[config.mk]
export PLATFORM = ihp-sg13g2
export DESIGN_NAME = tweet_tx_flat
export DESIGN_NICKNAME = d
export VERILOG_FILES = /design/src/rtl/tweet_tx_if.sv /design/src/rtl/tweet_tx.sv /design/src/flat_wrapper.sv
export SDC_FILE = /design/constraint.sdc
export NUM_CORES = 1
export LEC_CHECK = 0
export BUFFER_PORTS_ARGS = -buffer_cell sg13g2_buf_2
export CAP_MARGIN = 30
export CORE_ASPECT_RATIO = 0.8
export CORE_MARGIN = 25
export CORE_UTILIZATION = 50
export CTS_CLUSTER_DIAMETER = 80
export DETAILED_ROUTE_END_ITERATION = 6
export PLACE_DENSITY = 0.78
export SETUP_SLACK_MARGIN = 0.02
export SLEW_MARGIN = 5
export SYNTH_ARGS = -nofsm -noshare
export SYNTH_HDL_FRONTEND = slang
export SYNTH_SLANG_ARGS = --single-unit
[constraint.sdc]
create_clock -name sysclk -period 1.6 [get_ports sysclk]
set_input_delay 0.16 -clock sysclk [delete_from_list [all_inputs] [get_ports sysclk]]
set_output_delay 0.16 -clock sysclk [all_outputs]
set_load 0.01 [all_outputs]
[src/rtl/tweet_tx_if.sv]
// Byte-push and status bundle between upstream producers and tweet_tx.
// The master pushes bytes; the slave transmits them and reports FIFO and line state.
interface tweet_tx_if #(
    parameter int DEPTH_LOG2 = 4
);
    logic                  wr_en;
    logic [7:0]            wr_data;
    logic                  full;
    logic                  empty;
    logic [DEPTH_LOG2:0]   level;
    logic                  overflow;
    logic                  busy;
    logic                  tx_out;

    modport master (
        output wr_en, wr_data,
        input  full, empty, level, overflow, busy, tx_out
    );

    modport slave (
        input  wr_en, wr_data,
        output full, empty, level, overflow, busy, tx_out
    );
endinterface

[src/rtl/tweet_tx.sv]
// Buffered 8N1 serial transmitter for the tweetboard serial line.
// A small FIFO feeds an LSB-first shifter; consecutive frames are sent back-to-back.
module tweet_tx #(
    parameter int BIT_TICKS  = 5208,
    parameter int CNT_W      = 13,
    parameter int DEPTH_LOG2 = 4
) (
    input  logic        sysclk,
    input  logic        reset,
    tweet_tx_if.slave   t
);
    localparam int DEPTH = 1 << DEPTH_LOG2;
    localparam logic [CNT_W-1:0] LAST_TICK = CNT_W'(BIT_TICKS - 1);

    typedef enum logic [1:0] {
        IDLE,
        START,
        DATA,
        STOP
    } state_t;

    state_t state, state_n;

    logic [7:0]          mem [DEPTH];
    logic [DEPTH_LOG2:0] wptr, rptr, wptr_n, rptr_n;
    logic [DEPTH_LOG2:0] level, level_n;
    logic                full, empty, full_n, empty_n;
    logic                overflow;
    logic                busy;
    logic                tx_out, tx_n;
    logic [CNT_W-1:0]    tick, tick_n;
    logic [2:0]          bidx, bidx_n;
    logic [7:0]          shift, shift_n;
    logic [7:0]          head;
    logic                push, pop, bit_end;

    // full is the pre-edge flag, so a push while full is refused even if a pop coincides
    assign push = t.wr_en && !full;
    assign head = mem[rptr[DEPTH_LOG2-1:0]];

    assign wptr_n  = wptr + {{DEPTH_LOG2{1'b0}}, push};
    assign rptr_n  = rptr + {{DEPTH_LOG2{1'b0}}, pop};
    assign level_n = wptr_n - rptr_n;
    assign empty_n = (wptr_n == rptr_n);
    assign full_n  = (wptr_n[DEPTH_LOG2] != rptr_n[DEPTH_LOG2]) &&
                     (wptr_n[DEPTH_LOG2-1:0] == rptr_n[DEPTH_LOG2-1:0]);

    always_ff @(posedge sysclk) begin
        if (push) begin
            mem[wptr[DEPTH_LOG2-1:0]] <= t.wr_data;
        end
    end

    always_ff @(posedge sysclk or negedge reset) begin
        if (!reset) begin
            wptr     <= '0;
            rptr     <= '0;
            level    <= '0;
            full     <= 1'b0;
            empty    <= 1'b1;
            overflow <= 1'b0;
        end else begin
            wptr  <= wptr_n;
            rptr  <= rptr_n;
            level <= level_n;
            full  <= full_n;
            empty <= empty_n;
            if (t.wr_en && full) begin
                overflow <= 1'b1;
            end
        end
    end

    always_ff @(posedge sysclk or negedge reset) begin
        if (!reset) begin
            state  <= IDLE;
            tick   <= '0;
            bidx   <= '0;
            shift  <= '0;
            tx_out <= 1'b1;
            busy   <= 1'b0;
        end else begin
            state  <= state_n;
            tick   <= tick_n;
            bidx   <= bidx_n;
            shift  <= shift_n;
            tx_out <= tx_n;
            busy   <= (state_n != IDLE);
        end
    end

    always_comb begin
        state_n = state;
        tick_n  = tick + CNT_W'(1);
        bidx_n  = bidx;
        shift_n = shift;
        tx_n    = tx_out;
        pop     = 1'b0;
        bit_end = (tick == LAST_TICK);
        unique case (state)
            IDLE: begin
                tick_n = '0;
                tx_n   = 1'b1;
                if (!empty) begin
                    pop     = 1'b1;
                    shift_n = head;
                    bidx_n  = '0;
                    tx_n    = 1'b0;
                    state_n = START;
                end
            end
            START: begin
                if (bit_end) begin
                    tick_n  = '0;
                    tx_n    = shift[0];
                    state_n = DATA;
                end
            end
            DATA: begin
                if (bit_end) begin
                    tick_n = '0;
                    if (bidx != 3'd7) begin
                        shift_n = shift >> 1;
                        tx_n    = shift[1];
                        bidx_n  = bidx + 3'd1;
                    end else begin
                        tx_n    = 1'b1;
                        state_n = STOP;
                    end
                end
            end
            STOP: begin
                if (bit_end) begin
                    tick_n = '0;
                    if (!empty) begin
                        pop     = 1'b1;
                        shift_n = head;
                        bidx_n  = '0;
                        tx_n    = 1'b0;
                        state_n = START;
                    end else begin
                        state_n = IDLE;
                    end
                end
            end
            default: begin
                state_n = IDLE;
            end
        endcase
    end

    assign t.full     = full;
    assign t.empty    = empty;
    assign t.level    = level;
    assign t.overflow = overflow;
    assign t.busy     = busy;
    assign t.tx_out   = tx_out;
endmodule

[src/flat_wrapper.sv]
// flat-port wrapper written by rule: the top's interface ports become plain ports
module tweet_tx_flat 
#(
    parameter int BIT_TICKS  = 5208,
    parameter int CNT_W      = 13,
    parameter int DEPTH_LOG2 = 4
)
  (sysclk, reset, t_wr_en, t_wr_data, t_full, t_empty, t_level, t_overflow, t_busy, t_tx_out);
  tweet_tx_if #(.DEPTH_LOG2(DEPTH_LOG2)) t_i ();
  input  logic sysclk;
  input  logic reset;
  input wire logic [$bits(t_i.wr_en)-1:0] t_wr_en;
  input wire logic [$bits(t_i.wr_data)-1:0] t_wr_data;
  output wire logic [$bits(t_i.full)-1:0] t_full;
  output wire logic [$bits(t_i.empty)-1:0] t_empty;
  output wire logic [$bits(t_i.level)-1:0] t_level;
  output wire logic [$bits(t_i.overflow)-1:0] t_overflow;
  output wire logic [$bits(t_i.busy)-1:0] t_busy;
  output wire logic [$bits(t_i.tx_out)-1:0] t_tx_out;
  assign t_i.wr_en = t_wr_en;
  assign t_i.wr_data = t_wr_data;
  assign t_full = t_i.full;
  assign t_empty = t_i.empty;
  assign t_level = t_i.level;
  assign t_overflow = t_i.overflow;
  assign t_busy = t_i.busy;
  assign t_tx_out = t_i.tx_out;
  tweet_tx #(.BIT_TICKS(BIT_TICKS), .CNT_W(CNT_W), .DEPTH_LOG2(DEPTH_LOG2)) u_core (.sysclk(sysclk), .reset(reset), .t(t_i));
endmodule
[ihp-sg13g2_excerpts/config.mk]
# Excerpt of ihp-sg13g2/config.mk
# The design's config.mk overrides what is set with ?=.
export DONT_USE_CELLS += \
sg13g2_lgcp_1 \
sg13g2_sighold \
sg13g2_slgcp_1 \
sg13g2_dfrbp_2
export IO_PLACER_V ?= Metal2
export IO_PLACER_H ?= Metal3
export MIN_ROUTING_LAYER    ?= Metal2
export MAX_ROUTING_LAYER    ?= Metal5
[ihp-sg13g2_excerpts/tech.lef]
# Excerpt of ihp-sg13g2/lef/sg13g2_tech.lef
LAYER Metal2
  TYPE ROUTING ;
  DIRECTION VERTICAL ;
  PITCH 0.48 ;
  WIDTH 0.20 ;
END Metal2
LAYER Metal3
  TYPE ROUTING ;
  DIRECTION HORIZONTAL ;
  PITCH 0.42 ;
  WIDTH 0.20 ;
END Metal3
LAYER Metal4
  TYPE ROUTING ;
  DIRECTION VERTICAL ;
  PITCH 0.48 ;
  WIDTH 0.20 ;
END Metal4
LAYER Metal5
  TYPE ROUTING ;
  DIRECTION HORIZONTAL ;
  PITCH 0.42 ;
  WIDTH 0.20 ;
END Metal5
# Excerpt of ihp-sg13g2/lef/sg13g2_stdcell.lef
SITE CoreSite
  CLASS CORE ;
  SIZE 0.48 BY 3.78 ;
END CoreSite
[ihp-sg13g2_excerpts/setRC.tcl]
# Excerpt of ihp-sg13g2/setRC.tcl
# kohm/um and pF/um, for estimates until the routed wires are extracted.
set_layer_rc -layer Metal2 -resistance 2.53519E-03 -capacitance 1.69121E-04
set_layer_rc -layer Metal3 -resistance 1.54329E-03 -capacitance 1.82832E-04
set_layer_rc -layer Metal4 -resistance 6.31424E-04 -capacitance 1.66454E-04
set_layer_rc -layer Metal5 -resistance 6.84051E-04 -capacitance 8.57431E-05
set_wire_rc -signal -resistance 2.07259E-03 -capacitance 1.73072E-04
set_wire_rc -clock -resistance 2.48603E-03 -capacitance 1.44812E-04
[ihp-sg13g2_excerpts/cells.lib]
/* An excerpt, not the whole library; the values are those that the flow read. Cells: for some kinds
   of gate, the type with the most total area after synthesis (run 1). It also covers part of the
   worst setup path after synthesis (run 1). Some of that path's arcs have their delay table, with
   only the index points near the path's slews and loads. Of an arc's conditions, only those that
   set its delay on the path are kept. Everything else is left out. */
/* ihp-sg13g2/lib/sg13g2_stdcell_typ_1p20V_25C.lib */
library (sg13g2_stdcell_typ_1p20V_25C) {
  delay_model : table_lookup;
  capacitive_load_unit (1,pf);
  leakage_power_unit : "1pW";
  time_unit : "1ns";
  voltage_unit : "1V";
  nom_temperature : 25;
  nom_voltage : 1.2;
  operating_conditions (sg13g2_stdcell_typ_1p20V_25C) {
    process : 1;
    temperature : 25;
    voltage : 1.2;
  }
  lu_table_template (TIMING_DELAY_7x7ds1) {
    variable_1 : input_net_transition;
    variable_2 : total_output_net_capacitance;
  }
  cell (sg13g2_a221oi_1) {
    area : 14.5152;
    pin (Y) {
      direction : "output";
      function : "!((A1*A2)+(B1*B2)+C1)";
      timing () {
        related_pin : "A1";
        timing_sense : negative_unate;
        timing_type : combinational;
        when : "(A2 * B1 * !B2 * !C1)";
        cell_rise (TIMING_DELAY_7x7ds1) {
          index_1 ("0.0186, 0.0966");
          index_2 ("0.001, 0.0234");
          values ( \
            "0.10679, 0.30735", \
            "0.135137, 0.3378" \
          );
        }
      }
    }
    pin (A1) {
      direction : "input";
      capacitance : 0.00296655;
      rise_capacitance : 0.00294125;
      fall_capacitance : 0.00299185;
    }
    pin (A2) {
      direction : "input";
      capacitance : 0.00300247;
      rise_capacitance : 0.00305076;
      fall_capacitance : 0.00295419;
    }
    pin (B1) {
      direction : "input";
      capacitance : 0.00292453;
      rise_capacitance : 0.00291621;
      fall_capacitance : 0.00293285;
    }
    pin (B2) {
      direction : "input";
      capacitance : 0.00302059;
      rise_capacitance : 0.00308525;
      fall_capacitance : 0.00295594;
    }
    pin (C1) {
      direction : "input";
      capacitance : 0.0028559;
      rise_capacitance : 0.00293337;
      fall_capacitance : 0.00277843;
    }
  }
  cell (sg13g2_buf_1) {
    area : 7.2576;
    cell_leakage_power : 110.317;
    pin (X) {
      direction : "output";
      function : "A";
    }
    pin (A) {
      direction : "input";
      capacitance : 0.00226339;
      rise_capacitance : 0.00229273;
      fall_capacitance : 0.00223405;
    }
  }
  cell (sg13g2_dfrbpq_1) {
    area : 48.9888;
    cell_leakage_power : 510.516;
    pin (Q) {
      direction : "output";
      function : "IQ";
      timing () {
        related_pin : "CLK";
        timing_sense : non_unate;
        timing_type : rising_edge;
        cell_rise (TIMING_DELAY_7x7ds1) {
          index_1 ("0.0186, 0.0966, 0.174");
          index_2 ("0.001, 0.0234, 0.039");
          values ( \
            "0.156312, 0.221556, 0.264872", \
            "0.193883, 0.259702, 0.303134", \
            "0.219552, 0.28525, 0.328671" \
          );
        }
      }
    }
    pin (CLK) {
      direction : "input";
      capacitance : 0.00276968;
      rise_capacitance : 0.00296935;
      fall_capacitance : 0.00253673;
    }
    pin (D) {
      direction : "input";
      capacitance : 0.00141962;
      rise_capacitance : 0.00140953;
      fall_capacitance : 0.00142972;
    }
    pin (RESET_B) {
      direction : "input";
      capacitance : 0.00508666;
      rise_capacitance : 0.00509659;
      fall_capacitance : 0.00507838;
    }
    ff (IQ,IQN) {
      clear : "RESET_B'";
      clocked_on : "CLK";
      next_state : "D";
    }
  }
  cell (sg13g2_mux2_1) {
    area : 18.144;
    cell_leakage_power : 246.339;
    pin (X) {
      direction : "output";
      function : "(!S*A0)+(S*A1)";
    }
    pin (A0) {
      direction : "input";
      capacitance : 0.00278055;
      rise_capacitance : 0.00282301;
      fall_capacitance : 0.00273808;
    }
    pin (A1) {
      direction : "input";
      capacitance : 0.00288461;
      rise_capacitance : 0.0029269;
      fall_capacitance : 0.00284232;
    }
    pin (S) {
      direction : "input";
      capacitance : 0.00505031;
      rise_capacitance : 0.00509659;
      fall_capacitance : 0.00500403;
    }
  }
  cell (sg13g2_nand3_1) {
    area : 9.072;
    pin (Y) {
      direction : "output";
      function : "!(A*B*C)";
      timing () {
        related_pin : "A";
        timing_sense : negative_unate;
        timing_type : combinational;
        cell_fall (TIMING_DELAY_7x7ds1) {
          index_1 ("0.0186, 0.0966");
          index_2 ("0.001, 0.0234");
          values ( \
            "0.0439296, 0.180243", \
            "0.0694206, 0.217081" \
          );
        }
      }
    }
    pin (A) {
      direction : "input";
      capacitance : 0.00287977;
      rise_capacitance : 0.00291574;
      fall_capacitance : 0.0028438;
    }
    pin (B) {
      direction : "input";
      capacitance : 0.00300949;
      rise_capacitance : 0.00311491;
      fall_capacitance : 0.00290407;
    }
    pin (C) {
      direction : "input";
      capacitance : 0.00297917;
      rise_capacitance : 0.00310025;
      fall_capacitance : 0.00285809;
    }
  }
  cell (sg13g2_nor4_2) {
    area : 21.7728;
    pin (Y) {
      direction : "output";
      function : "!(A+B+C+D)";
      timing () {
        related_pin : "C";
        timing_sense : negative_unate;
        timing_type : combinational;
        cell_rise (TIMING_DELAY_7x7ds1) {
          index_1 ("0.0966, 0.174, 0.3294");
          index_2 ("0.001, 0.0468");
          values ( \
            "0.115165, 0.392629", \
            "0.13108, 0.416917", \
            "0.153907, 0.466131" \
          );
        }
      }
    }
    pin (A) {
      direction : "input";
      capacitance : 0.00575888;
      rise_capacitance : 0.00569235;
      fall_capacitance : 0.0058254;
    }
    pin (B) {
      direction : "input";
      capacitance : 0.00571716;
      rise_capacitance : 0.00569981;
      fall_capacitance : 0.0057345;
    }
    pin (C) {
      direction : "input";
      capacitance : 0.00567206;
      rise_capacitance : 0.00570015;
      fall_capacitance : 0.00564397;
    }
    pin (D) {
      direction : "input";
      capacitance : 0.00553397;
      rise_capacitance : 0.00571868;
      fall_capacitance : 0.00534926;
    }
  }
  cell (sg13g2_o21ai_1) {
    area : 9.072;
    pin (Y) {
      direction : "output";
      function : "!((A1+A2)*B1)";
      timing () {
        related_pin : "A1";
        timing_sense : negative_unate;
        timing_type : combinational;
        cell_rise (TIMING_DELAY_7x7ds1) {
          index_1 ("0.0186, 0.0966, 0.174");
          index_2 ("0.001, 0.0234, 0.039");
          values ( \
            "0.0668415, 0.223627, 0.330984", \
            "0.0953483, 0.256032, 0.363672", \
            "0.113884, 0.283765, 0.391799" \
          );
        }
      }
    }
    pin (A1) {
      direction : "input";
      capacitance : 0.00337155;
      rise_capacitance : 0.00346418;
      fall_capacitance : 0.00327892;
    }
    pin (A2) {
      direction : "input";
      capacitance : 0.0033406;
      rise_capacitance : 0.00352754;
      fall_capacitance : 0.00315366;
    }
    pin (B1) {
      direction : "input";
      capacitance : 0.00320963;
      rise_capacitance : 0.00329962;
      fall_capacitance : 0.00311964;
    }
  }
  cell (sg13g2_xnor2_1) {
    area : 14.5152;
    pin (Y) {
      direction : "output";
      function : "!(A^B)";
      timing () {
        related_pin : "B";
        timing_sense : positive_unate;
        timing_type : combinational;
        when : "A";
        cell_rise (TIMING_DELAY_7x7ds1) {
          index_1 ("0.0966, 0.174");
          index_2 ("0.001, 0.0234, 0.039");
          values ( \
            "0.100331, 0.168662, 0.211868", \
            "0.121679, 0.190904, 0.234317" \
          );
        }
      }
    }
    pin (A) {
      direction : "input";
      capacitance : 0.00562179;
      rise_capacitance : 0.00565498;
      fall_capacitance : 0.0055886;
    }
    pin (B) {
      direction : "input";
      capacitance : 0.00508831;
      rise_capacitance : 0.00510961;
      fall_capacitance : 0.00506701;
    }
  }
}
== Cells and area after synthesis (run 1), for the excerpt's cell types ==
{| class="wikitable"
|+ Instances and area
! cell !! number !! area of all instances (um^2)
|-
| dfrbpq_1 || 174 || 8524.1
|-
| mux2_1 || 135 || 2449.4
|-
| buf_1 || 53 || 384.7
|-
| xnor2_1 || 23 || 333.8
|-
| o21ai_1 || 24 || 217.7
|-
| nand3_1 || 15 || 136.1
|-
| a221oi_1 || 3 || 43.5
|-
| nor4_2 || 2 || 43.5
|-
| types not in the excerpt (22) || 212 || 2861.2
|-
| total || 641 || 14994.1
|}

== Slew, load and delay along the worst setup path after synthesis (run 1) ==
OpenSTA, ideal clock, no wires.

* Path type: reg2reg
* Clock arrival at the launching flip-flop: 0.0000 ns

{| class="wikitable"
|+ Arcs
! cell !! pins !! edges !! slew at the input (ns) !! load capacitance (pF) !! cell delay (ns) !! arrival at the output (ns)
|-
| dfrbpq_1 || CLK -> Q || rise -> rise || 0.0000 || 0.0174 || 0.1951 || 0.1951
|-
| nand3_1 || A -> Y || rise -> fall || 0.0802 || 0.0107 || 0.1269 || 0.3220
|-
| nor4_2 || C -> Y || fall -> rise || 0.1179 || 0.0170 || 0.2175 || 0.5395
|-
| a21oi_2 || A1 -> Y || rise -> fall || 0.2082 || 0.0092 || 0.1108 || 0.6502
|-
| o21ai_1 || A1 -> Y || fall -> rise || 0.0769 || 0.0149 || 0.1874 || 0.8376
|-
| a21oi_2 || A2 -> Y || rise -> fall || 0.1828 || 0.0147 || 0.1246 || 0.9622
|-
| a221oi_1 || A1 -> Y || fall -> rise || 0.0848 || 0.0063 || 0.1787 || 1.1409
|-
| o21ai_1 || B1 -> Y || rise -> fall || 0.1501 || 0.0029 || 0.0701 || 1.2110
|-
| a221oi_1 || B1 -> Y || fall -> rise || 0.0528 || 0.0051 || 0.1442 || 1.3552
|-
| xnor2_1 || B -> Y || rise -> rise || 0.1334 || 0.0014 || 0.1117 || 1.4669
|}

* Arrival time: 1.4669 ns
* Data required time: 1.4706 ns
* Path slack: 0.0036 ns

==> results of run 1 <==
## worst reg2reg max path, stage by stage, from the launching register on
cell	delay [ns]
dfrbpq_1	0.22
nand2b_1	0.10
nor4_2	0.22
a21oi_2	0.12
o21ai_1	0.19
a21oi_2	0.13
a21oi_1	0.18
o21ai_1	0.11
a221oi_1	0.21
xnor2_1	0.12
## where the power goes
group | internal [mW] | switching [mW]
Clock | 2.99 | 1.44
Sequential | 8.20 | 0.590
Combinational | 1.70 | 1.13
Total | 12.9 | 3.16
## layer usage
metal   track usage  routed length (um)  up-vias
Metal2        0.175               14700     2599
Metal1            -                   -     2884
Metal3        0.120               12200      129
Metal5            0                  76        -
Metal4      0.00157                 676        4
## how the worst max path moves through the flow
stage	endpoint	slack (ns)	cells after the start
floorplan	u_core.t.level[4]	0.03	9
global placement	u_core.t.level[4]	-0.04	11
detailed placement	u_core.t.level[4]	-0.09	11
CTS	u_core.t.level[4]	-0.06	10
global route	u_core.t.level[4]	-0.20	10
finish	u_core.t.level[4]	-0.13	9
## state kept, by name, indices dropped and copies added, names as in the netlist
signal / flops
u_core.bidx: 3
u_core.mem: 128
u_core.rptr: 5
u_core.shift: 8
u_core.state: 2
u_core.t.busy: 1
u_core.t.empty: 1
u_core.t.full: 1
u_core.t.level: 5
u_core.t.overflow: 1
u_core.t.tx_out: 1
u_core.tick: 13
u_core.wptr: 5
## cells by family after synthesis
logic type	count (synthesis)
mux	168
compound gates	63
flops	174
xor+xnor	34
other cells	1
buf+inv	73
simple gates	128
## cell usage in the layout, fill, tap and decap left out, types with 13 or more instances in the layout
master | Yosys | final
dfrbpq_1 | 174 | 172
a21oi_1 | 28 | 21
xnor2_1 | 23 | 23
o21ai_1 | 24 | 24
mux2_1 | 135 | 135
buf_16 | 0 | 16
buf_1 | 53 | 100
tiehi | 1 | 128
inv_1 | 17 | 30
nand2_1 | 29 | 28
nand2b_1 | 14 | 13
buf_8 | 0 | 36
nand3_1 | 15 | 15
mux4_1 | 33 | 33
buf_2 | 3 | 47
nor2_1 | 29 | 27
## through the flow
| step | cells | area [um2] |
|---|---|---|
| finish | 930 | 18500 |
| global route | 930 | 18500 |
| CTS | 921 | 18300 |
| detailed placement | 841 | 16500 |
| global placement | 841 | 16500 |
| floorplan | 768 | 15900 |
## cell type report
class	count	area [um2]
fill	1311	10700
sequential	174	8530
multi-input combinational	393	6020
clock buffer	49	1500
timing repair buffer	155	1300
tie	128	929
inverter	17	94.3
clock inverter	14	76.2
## what timing repair did
item | CTS | global route
gates resized for setup | 1 | 26
pin swaps | 7 | 24
setup buffers | 13 | 13
hold endpoints to repair | 7 | 0
hold buffers | 4 | 0
setup endpoints to repair | 2 | 18
==> results_dict.tcl, run 1 <==
set metrics [dict create \
    status "finished, violations left" \
    violations "fanout limit, setup timing" \
    yosys-top-cells-area "dfrbpq_1 (57%), mux2_1 (16%), mux4_1 (8.4%)" \
    synth_comb_area_leader "multiplexers" \
    skew_ns 0.00737 \
    period_needed_ns 1.73 \
    finalWorstSetupSlack_ns -0.126 \
    maxCapViolCount 0 \
    synth_ff_type "dfrbpq_1" \
    syn_to_final_growth_pct 23.1 \
    num_vias 5616 \
    drc_errors 0 \
    worstSetupPathType "reg -> reg" \
    rr_startpoint "u_core.tick[10]" \
    htreeDepth 5 \
    finalPower_mw 16.1 \
    cts_buffer_depth 3 \
    yosysWarnings 1 \
    worstRegToRegCells 9 \
    drive_gt1_frac 0.128 \
    worstMarginPinSlew_ns 0.445 \
    yosysSeqAreaShare 0.568 \
    dr.pass1.iters 4 \
    die_x_um 244 \
    slowest_delay_ns 0.22 \
    antenna_found_initial 0 \
    path_delay_family "compound AO/OA/AOI/OAI gates" \
    synth_area_um2 15000 \
    drtAntennaViolNets 0 \
    synth_most_common_cell "dfrbpq_1" \
    grt_usage 0.0728 \
    yosys.area.top_type "dfrbpq_1" \
    cts_inserted_buffers 49 \
    tapCellCount 0 \
    synth_xor_area_frac 0.0329 \
    min_path_cells 2 \
    die_h_um 205 \
    synth_cells 641 \
    nets 929 \
    drv_fanout 1 \
    clkTransAtPathRegs_ns 0.03 \
    cp-end-kind "flip-flop" \
    r2r_setup_slack_ns -0.13 \
    vdd_drop_max_uv 13700 \
    hold_violations 0 \
    rows 40 \
    synthSimpleGateAreaFrac 0.0762 \
    hold_ws_ns 0.0244 \
    yosys-top-cells-count "dfrbpq_1 (174), mux2_1 (135), buf_1 (53), mux4_1 (33)" \
    critPathBufInv 0 \
    diodes 0 \
    required_ns 1.84 \
    grt_pass1_wl_um 42100 \
    yosysTopAreaCellShare 0.568 \
    r2r-end "u_core.t.level[4]" \
    core_area_um2 29200 \
    slowest_stage "dfrbpq_1" \
    p_leak_nw 814 \
    cts_root_buf "buf_8" \
    hp-class "in -> reg" \
    setup_violations 3 \
    startpoint_type "flip-flop" \
    crit_start "u_core.tick[10]" \
    initial_core_util 0.514 \
    die_area_um2 49900 \
    synth_cell_types 30 \
    place_congestion 0.480 \
    final_util 0.632 \
    cp_max_fo 4 \
    fin_crit_sh 1.08 \
    min_to "u_core.mem[7][7]" \
    max_freq_mhz 579 \
    overflow 0 \
    place_hpwl_um 19800 \
    wl_per_cell_um 29.7 \
    grt_max_degree 17 \
    dp_slack_ns -0.0903 \
    ys_seq_elements 174 \
    maxSlewViolCount 0 \
    rsz0062_at_grt "true" \
    wirelength_um 27600 \
    dr.first_iter.drc_count 311 \
    arrival_ns 1.97 \
    cts_tree "done" \
    avgSynthCellArea_um2 23.4 \
    p_per_area_nw_per_um2 870 \
    slew_headroom 0.823 \
    synth_compound_area_frac 0.0410 \
    grt_pass1_vias 6028 \
    hold_path_startpoint "t_wr_data[7]" \
    setup_tns_ns -0.225 \
    io_buffer_count 20 \
    io_pins 21 \
    via_per_inst 6.04 \
    synth_mux_area_frac 0.247 \
    clock_latency_ns 0.37 \
    path_cells "nand2b_1 -> nor4_2 -> a21oi_2 -> o21ai_1 -> a21oi_2 -> a21oi_1 -> o21ai_1 -> a221oi_1 -> xnor2_1" \
    cts.sinks 174 \
]
Power figures use the tool's default switching activity.
==> run 2: changes to the inputs <==
--- a/config.mk
+++ b/config.mk
@@ -10,6 +10,7 @@
 export CORE_ASPECT_RATIO = 0.8
 export CORE_MARGIN = 25
 export CORE_UTILIZATION = 50
+export CTS_BUF_LIST = sg13g2_buf_4
 export CTS_CLUSTER_DIAMETER = 80
 export DETAILED_ROUTE_END_ITERATION = 6
 export PLACE_DENSITY = 0.78
==> run 2 against run 1 <==
Effect of this change:
- the flow still finishes with violations (fanout limit, setup timing)
- maximum frequency is 0.17% higher
- hold slack better by 0.12 ns
- via count is 1.3% higher
- non-clock buffer count is 10 higher
- core utilization is 2.3 points lower
- sequential share of layout area is 1.7 points higher
- worst setup slack better by 0.0029 ns
- die area stayed put
- flip-flop and latch count stayed put
- count of clock-buffer cells in the layout stayed put
- sequential power hardly changed
- critical path type unchanged
==> results_dict.tcl, run 2 (synthesis results as in run 1) <==
set metrics [dict create \
    status "finished, violations left" \
    violations "fanout limit, setup timing" \
    wl_metal4_um 841 \
    hold_path_startpoint "t_wr_data[4]" \
    p_per_area_nw_per_um2 783 \
    required_ns 1.87 \
    path_cells "nand3_1 -> nor4_2 -> a21oi_2 -> o21ai_1 -> buf_1 -> o21ai_1 -> a221oi_1 -> buf_1 -> nor2_2 -> a221oi_1 -> xnor2_1" \
    route.metal3.wl_um 12200 \
    vdd_drop_max_uv 7250 \
    arrival_ns 1.99 \
    cts_buffer_depth 3 \
    drive_gt1_frac 0.132 \
    rsz0062_at_grt "true" \
    cp_max_fo 3 \
    slowest_delay_ns 0.21 \
    die_h_um 205 \
    worstSetupPathType "reg -> reg" \
    wl_metal2_um 14400 \
    nets 939 \
    overflow 0 \
    maxCapViolCount 0 \
    place_hpwl_um 19800 \
    cts.sinks 174 \
    cts_root_buf "buf_4" \
    wl_per_cell_um 29.3 \
    grt_usage 0.0724 \
    rows 40 \
    die_x_um 244 \
    cp-end-kind "flip-flop" \
    maxSlewViolCount 0 \
    drc_errors 0 \
    skew_ns 0.0158 \
    place_congestion 0.480 \
    slowest_stage "nor4_2" \
    tapCellCount 0 \
    largest_reg_flops 128 \
    final_common_cell "dfrbpq_1" \
    die_area_um2 49900 \
    slew_headroom 0.822 \
    worstMarginPinSlew_ns 0.446 \
    hold_violations 0 \
    final_area_um2 17800 \
    htreeDepth 5 \
    wirelength_um 27500 \
    setup_violations 3 \
    min_path_cells 3 \
    initial_core_util 0.514 \
    startpoint_type "flip-flop" \
    drtAntennaViolNets 0 \
    rr_startpoint "u_core.tick[1]" \
    layout_common_cells "dfrbpq_1 (172), mux2_1 (135), tiehi (128)" \
    io_pins 21 \
    core_area_um2 29200 \
    grt_pass1_wl_um 41800 \
    dr.first_iter.drc_count 380 \
    grt_pass1_vias 6013 \
    crit_start "u_core.tick[1]" \
    syn_to_final_growth_pct 18.6 \
    p_leak_nw 828 \
    io_buffer_count 20 \
    worstRegToRegCells 11 \
    via_per_inst 6.05 \
    cts_tree "done" \
    clkTransAtPathRegs_ns 0.04 \
    diodes 0 \
    finalPower_mw 13.9 \
    drv_fanout 1 \
    clock_latency_ns 0.39 \
    finalWorstSetupSlack_ns -0.123 \
    antenna_found_initial 0 \
    cts_inserted_buffers 49 \
    dr.pass1.iters 4 \
    hp-class "in -> reg" \
    max_freq_mhz 580 \
    period_needed_ns 1.72 \
    num_vias 5691 \
    fin_crit_sh 1.08 \
    grt_max_degree 17 \
    placed_cell_area_um2 16500 \
]
run 2: changes by cell type in the layout (fill, tap and decap cells not counted), sizes merged:
cell,previous run,this run
dlygate4sd3,4,6
buf,200,208
run 2: stage by stage:
step	worst slack, ns	util	TNS (ns)	hold WS, ns	cells
global route	-0.184	0.610	-0.963	0.107	940
global placement	-0.0387	0.566	-0.0387	0.280	841
detailed placement	-0.0903	0.566	-0.148	0.287	841
CTS	-0.0339	0.600	-0.0496	0.0133	924
floorplan	0.0334	-	0	0.257	768
finish	-0.123	0.610	-0.193	0.144	940
run 2: critical path, delay by kind of cell (launching register included):
family	cells	cell delay (ns)
AOI/OAI and AO/OA	5	0.68
buffers and inverters	2	0.25
xor gates and xnor gates	1	0.12
and+or+nand+nor	3	0.38
DFF	1	0.18
run 2: area by class of cell:
class | instances | area (um2)
fillers | 1370 | 11400
repair buffers | 165 | 1410
clock buffers | 49 | 711
inverters | 17 | 94.3
multi-input cells | 393 | 6030
tie cells | 128 | 929
clock inverters | 14 | 76.2
flip-flops and latches | 174 | 8530
run 2: power breakdown:
group	internal (mW)	switching, mW
Clock	1.15	1.09
Combinational	1.75	1.16
Sequential	8.18	0.590
run 2: what timing repair did:
action | CTS | global route
setup buffers | 15 | 17
resized for setup | 2 | 31
pin swaps | 8 | 28
hold endpoints to repair | 11 | 1
hold buffers | 5 | 1
setup endpoints to repair | 2 | 18
run 2: metal layers:
metal   part of all wire  GRT usage  vias to the layer above
Metal5            0.0036          0                        -
Metal4             0.031   0.000783                        5
Metal3              0.44      0.120                      142
Metal2              0.52      0.174                     2642
Metal1                 -          -                     2902
run 2: worst paths after layout:
check                      slack, ns                end
max reg2reg                    -0.12  u_core.t.level[4]
max in group asynchronous       0.79    u_core.shift[4]
min                             0.14  u_core.mem[12][4]
min reg2reg                     0.30  u_core.t.overflow
max                            -0.12  u_core.t.level[4]
min in group asynchronous       0.34  u_core.t.level[0]
==> run 3: changes to the inputs <==
--- a/config.mk
+++ b/config.mk
@@ -13,8 +13,10 @@
 export CTS_BUF_LIST = sg13g2_buf_4
 export CTS_CLUSTER_DIAMETER = 80
 export DETAILED_ROUTE_END_ITERATION = 6
+export GPL_TIMING_DRIVEN = 0
 export PLACE_DENSITY = 0.78
 export SETUP_SLACK_MARGIN = 0.02
+export SKIP_CTS_REPAIR_TIMING = 1
 export SLEW_MARGIN = 5
 export SYNTH_ARGS = -nofsm -noshare
 export SYNTH_HDL_FRONTEND = slang
==> run 3 against run 2 <==
Effect of this change:
- via count fell by 6.5%
- count of clock-buffer cells in the layout did not move
- highest routed layer unchanged
- the run still ends with fanout limit, setup timing unresolved
- combinational power fell by 8.2%
==> results_dict.tcl, run 3 (synthesis results as in run 1) <==
set metrics [dict create \
    status "finished, violations left" \
    violations "fanout limit, setup timing" \
    dr.pass1.iters 4 \
    finalWorstSetupSlack_ns -0.303 \
    final_cells 893 \
    layout_common_cells "dfrbpq_1 (168), mux2_1 (135), tiehi (128)" \
    use_metal2 0.165 \
    slowest_delay_ns 0.24 \
    nets 892 \
    die_h_um 205 \
    p_per_area_nw_per_um2 785 \
    worstMarginPinSlew_ns 0.384 \
    slowest_stage "nor4_2" \
    gr-usage-metal4 0 \
    finalPower_mw 13.6 \
    multiInputGateArea_um2 6000 \
    io_buffer_count 12 \
    seqCellArea_um2 8530 \
    io_pins 21 \
    gr-usage-metal3 0.129 \
    path_cells "nand3_1 -> nor4_2 -> buf_1 -> nand4_1 -> a21oi_1 -> a21oi_2 -> a221oi_1 -> o21ai_1 -> a221oi_1 -> xnor2_1" \
    drive_gt1_frac 0.116 \
    initial_core_util 0.514 \
    max_freq_mhz 526 \
    required_ns 1.86 \
    startpoint_type "flip-flop" \
    cp_max_fo 5 \
    placed_cells 819 \
    p_leak_nw 841 \
    cts_tree "done" \
    hold_violations 0 \
    fin_crit_sh 1.19 \
    htreeDepth 5 \
    grt_usage 0.0729 \
    worstSetupPathType "reg -> reg" \
    core_area_um2 29200 \
    drv_fanout 1 \
    vdd_drop_max_uv 12000 \
    rows 40 \
    tapCellCount 0 \
    dp_slack_ns -0.442 \
    place_congestion 0.477 \
    cp-end-kind "flip-flop" \
    drc_errors 0 \
    die_area_um2 49900 \
    period_needed_ns 1.90 \
    place_hpwl_um 19500 \
    final_common_cell "dfrbpq_1" \
    syn_to_final_growth_pct 16.0 \
    num_vias 5323 \
    cts_inserted_buffers 49 \
    grt_pass1_vias 5557 \
    cts_root_buf "buf_4" \
    cts.sinks 174 \
    rsz0062_at_grt "true" \
    path_delay_family "compound AO/OA/AOI/OAI gates" \
    arrival_ns 2.17 \
    cts_buffer_depth 3 \
    clkTransAtPathRegs_ns 0.04 \
    hp-class "in -> reg" \
    die_x_um 244 \
    diodes 0 \
    hold_ws_ns 0.0357 \
    setup_violations 4 \
    via_per_inst 5.96 \
    maxCapViolCount 0 \
    overflow 0 \
    antenna_found_initial 0 \
    maxSlewViolCount 0 \
    grt_pass1_wl_um 40400 \
    skew_ns 0.0135 \
    placed_cell_area_um2 16300 \
    nFillCells 1426 \
    critPathBufInv 1 \
    gr-max-usage-layer "Metal2" \
    grt_max_degree 17 \
    final_area_um2 17400 \
    slew_headroom 0.847 \
    cpMostUsedCell "a221oi_1" \
    clock_latency_ns 0.40 \
    largest_reg_flops 128 \
    dr.first_iter.drc_count 228 \
    wirelength_um 27200 \
    wl_per_cell_um 30.4 \
    drtAntennaViolNets 0 \
]
run 3: changes by cell type in the layout (fill, tap and decap cells not counted), sizes merged:
cell | previous run | this run
buf | 208 | 166
dlygate4sd3 | 6 | 1
run 3: final cells by class:
class | instances | share of cell area
buffer | 54 | 0.0232
multi-input combinational | 393 | 0.345
clock buffer | 49 | 0.0409
clock inverter | 14 | 0.00438
timing repair buffer | 64 | 0.0374
inverter | 17 | 0.00532
sequential | 174 | 0.491
tie | 128 | 0.0534
run 3: worst reg2reg max path, stage delays in order (launching register included):
cell      delay, ns
dfrbpq_2       0.20
nand3_1        0.15
nor4_2         0.24
buf_1          0.13
nand4_1        0.15
a21oi_1        0.16
a21oi_2        0.09
a221oi_1       0.24
o21ai_1        0.08
a221oi_1       0.21
xnor2_1        0.14
run 3: routing by layer:
layer,wire length [um],share of wire
Metal5,29,0.0011
Metal4,667,0.025
Metal3,13000,0.48
Metal2,13500,0.50
run 3: final timing paths:
kind,start,endpoint,slack (ns),cells past startpoint
setup reg to reg,u_core.tick[0],u_core.t.level[4],-0.30,10
min in group asynchronous,reset,u_core.t.overflow,0.15,2
setup / recovery,u_core.tick[0],u_core.t.level[4],-0.30,10
max in group asynchronous,reset,u_core.t.level[1],0.89,4
hold reg to reg,u_core.t.overflow,u_core.t.overflow,0.29,1
hold / removal,t_wr_data[2],u_core.mem[7][2],0.04,2
run 3: through the flow:
step	utilization	setup TNS [ns]
2_1_floorplan	-	0
3_3_place_gp	0.549	-0.896
3_5_place_dp	0.559	-4.51
4_1_cts	0.586	-4.71
5_1_grt	0.596	-1.23
6_report	0.596	-0.528
run 3: report_power, final:
| group | total [mW] | internal [mW] | switching (mW) |
|---|---|---|---|
| logic | 2.67 | 1.62 | 1.05 |
| registers | 8.74 | 8.18 | 0.556 |
| clock network | 2.24 | 1.15 | 1.09 |
| total | 13.6 | 10.9 | 2.70 |
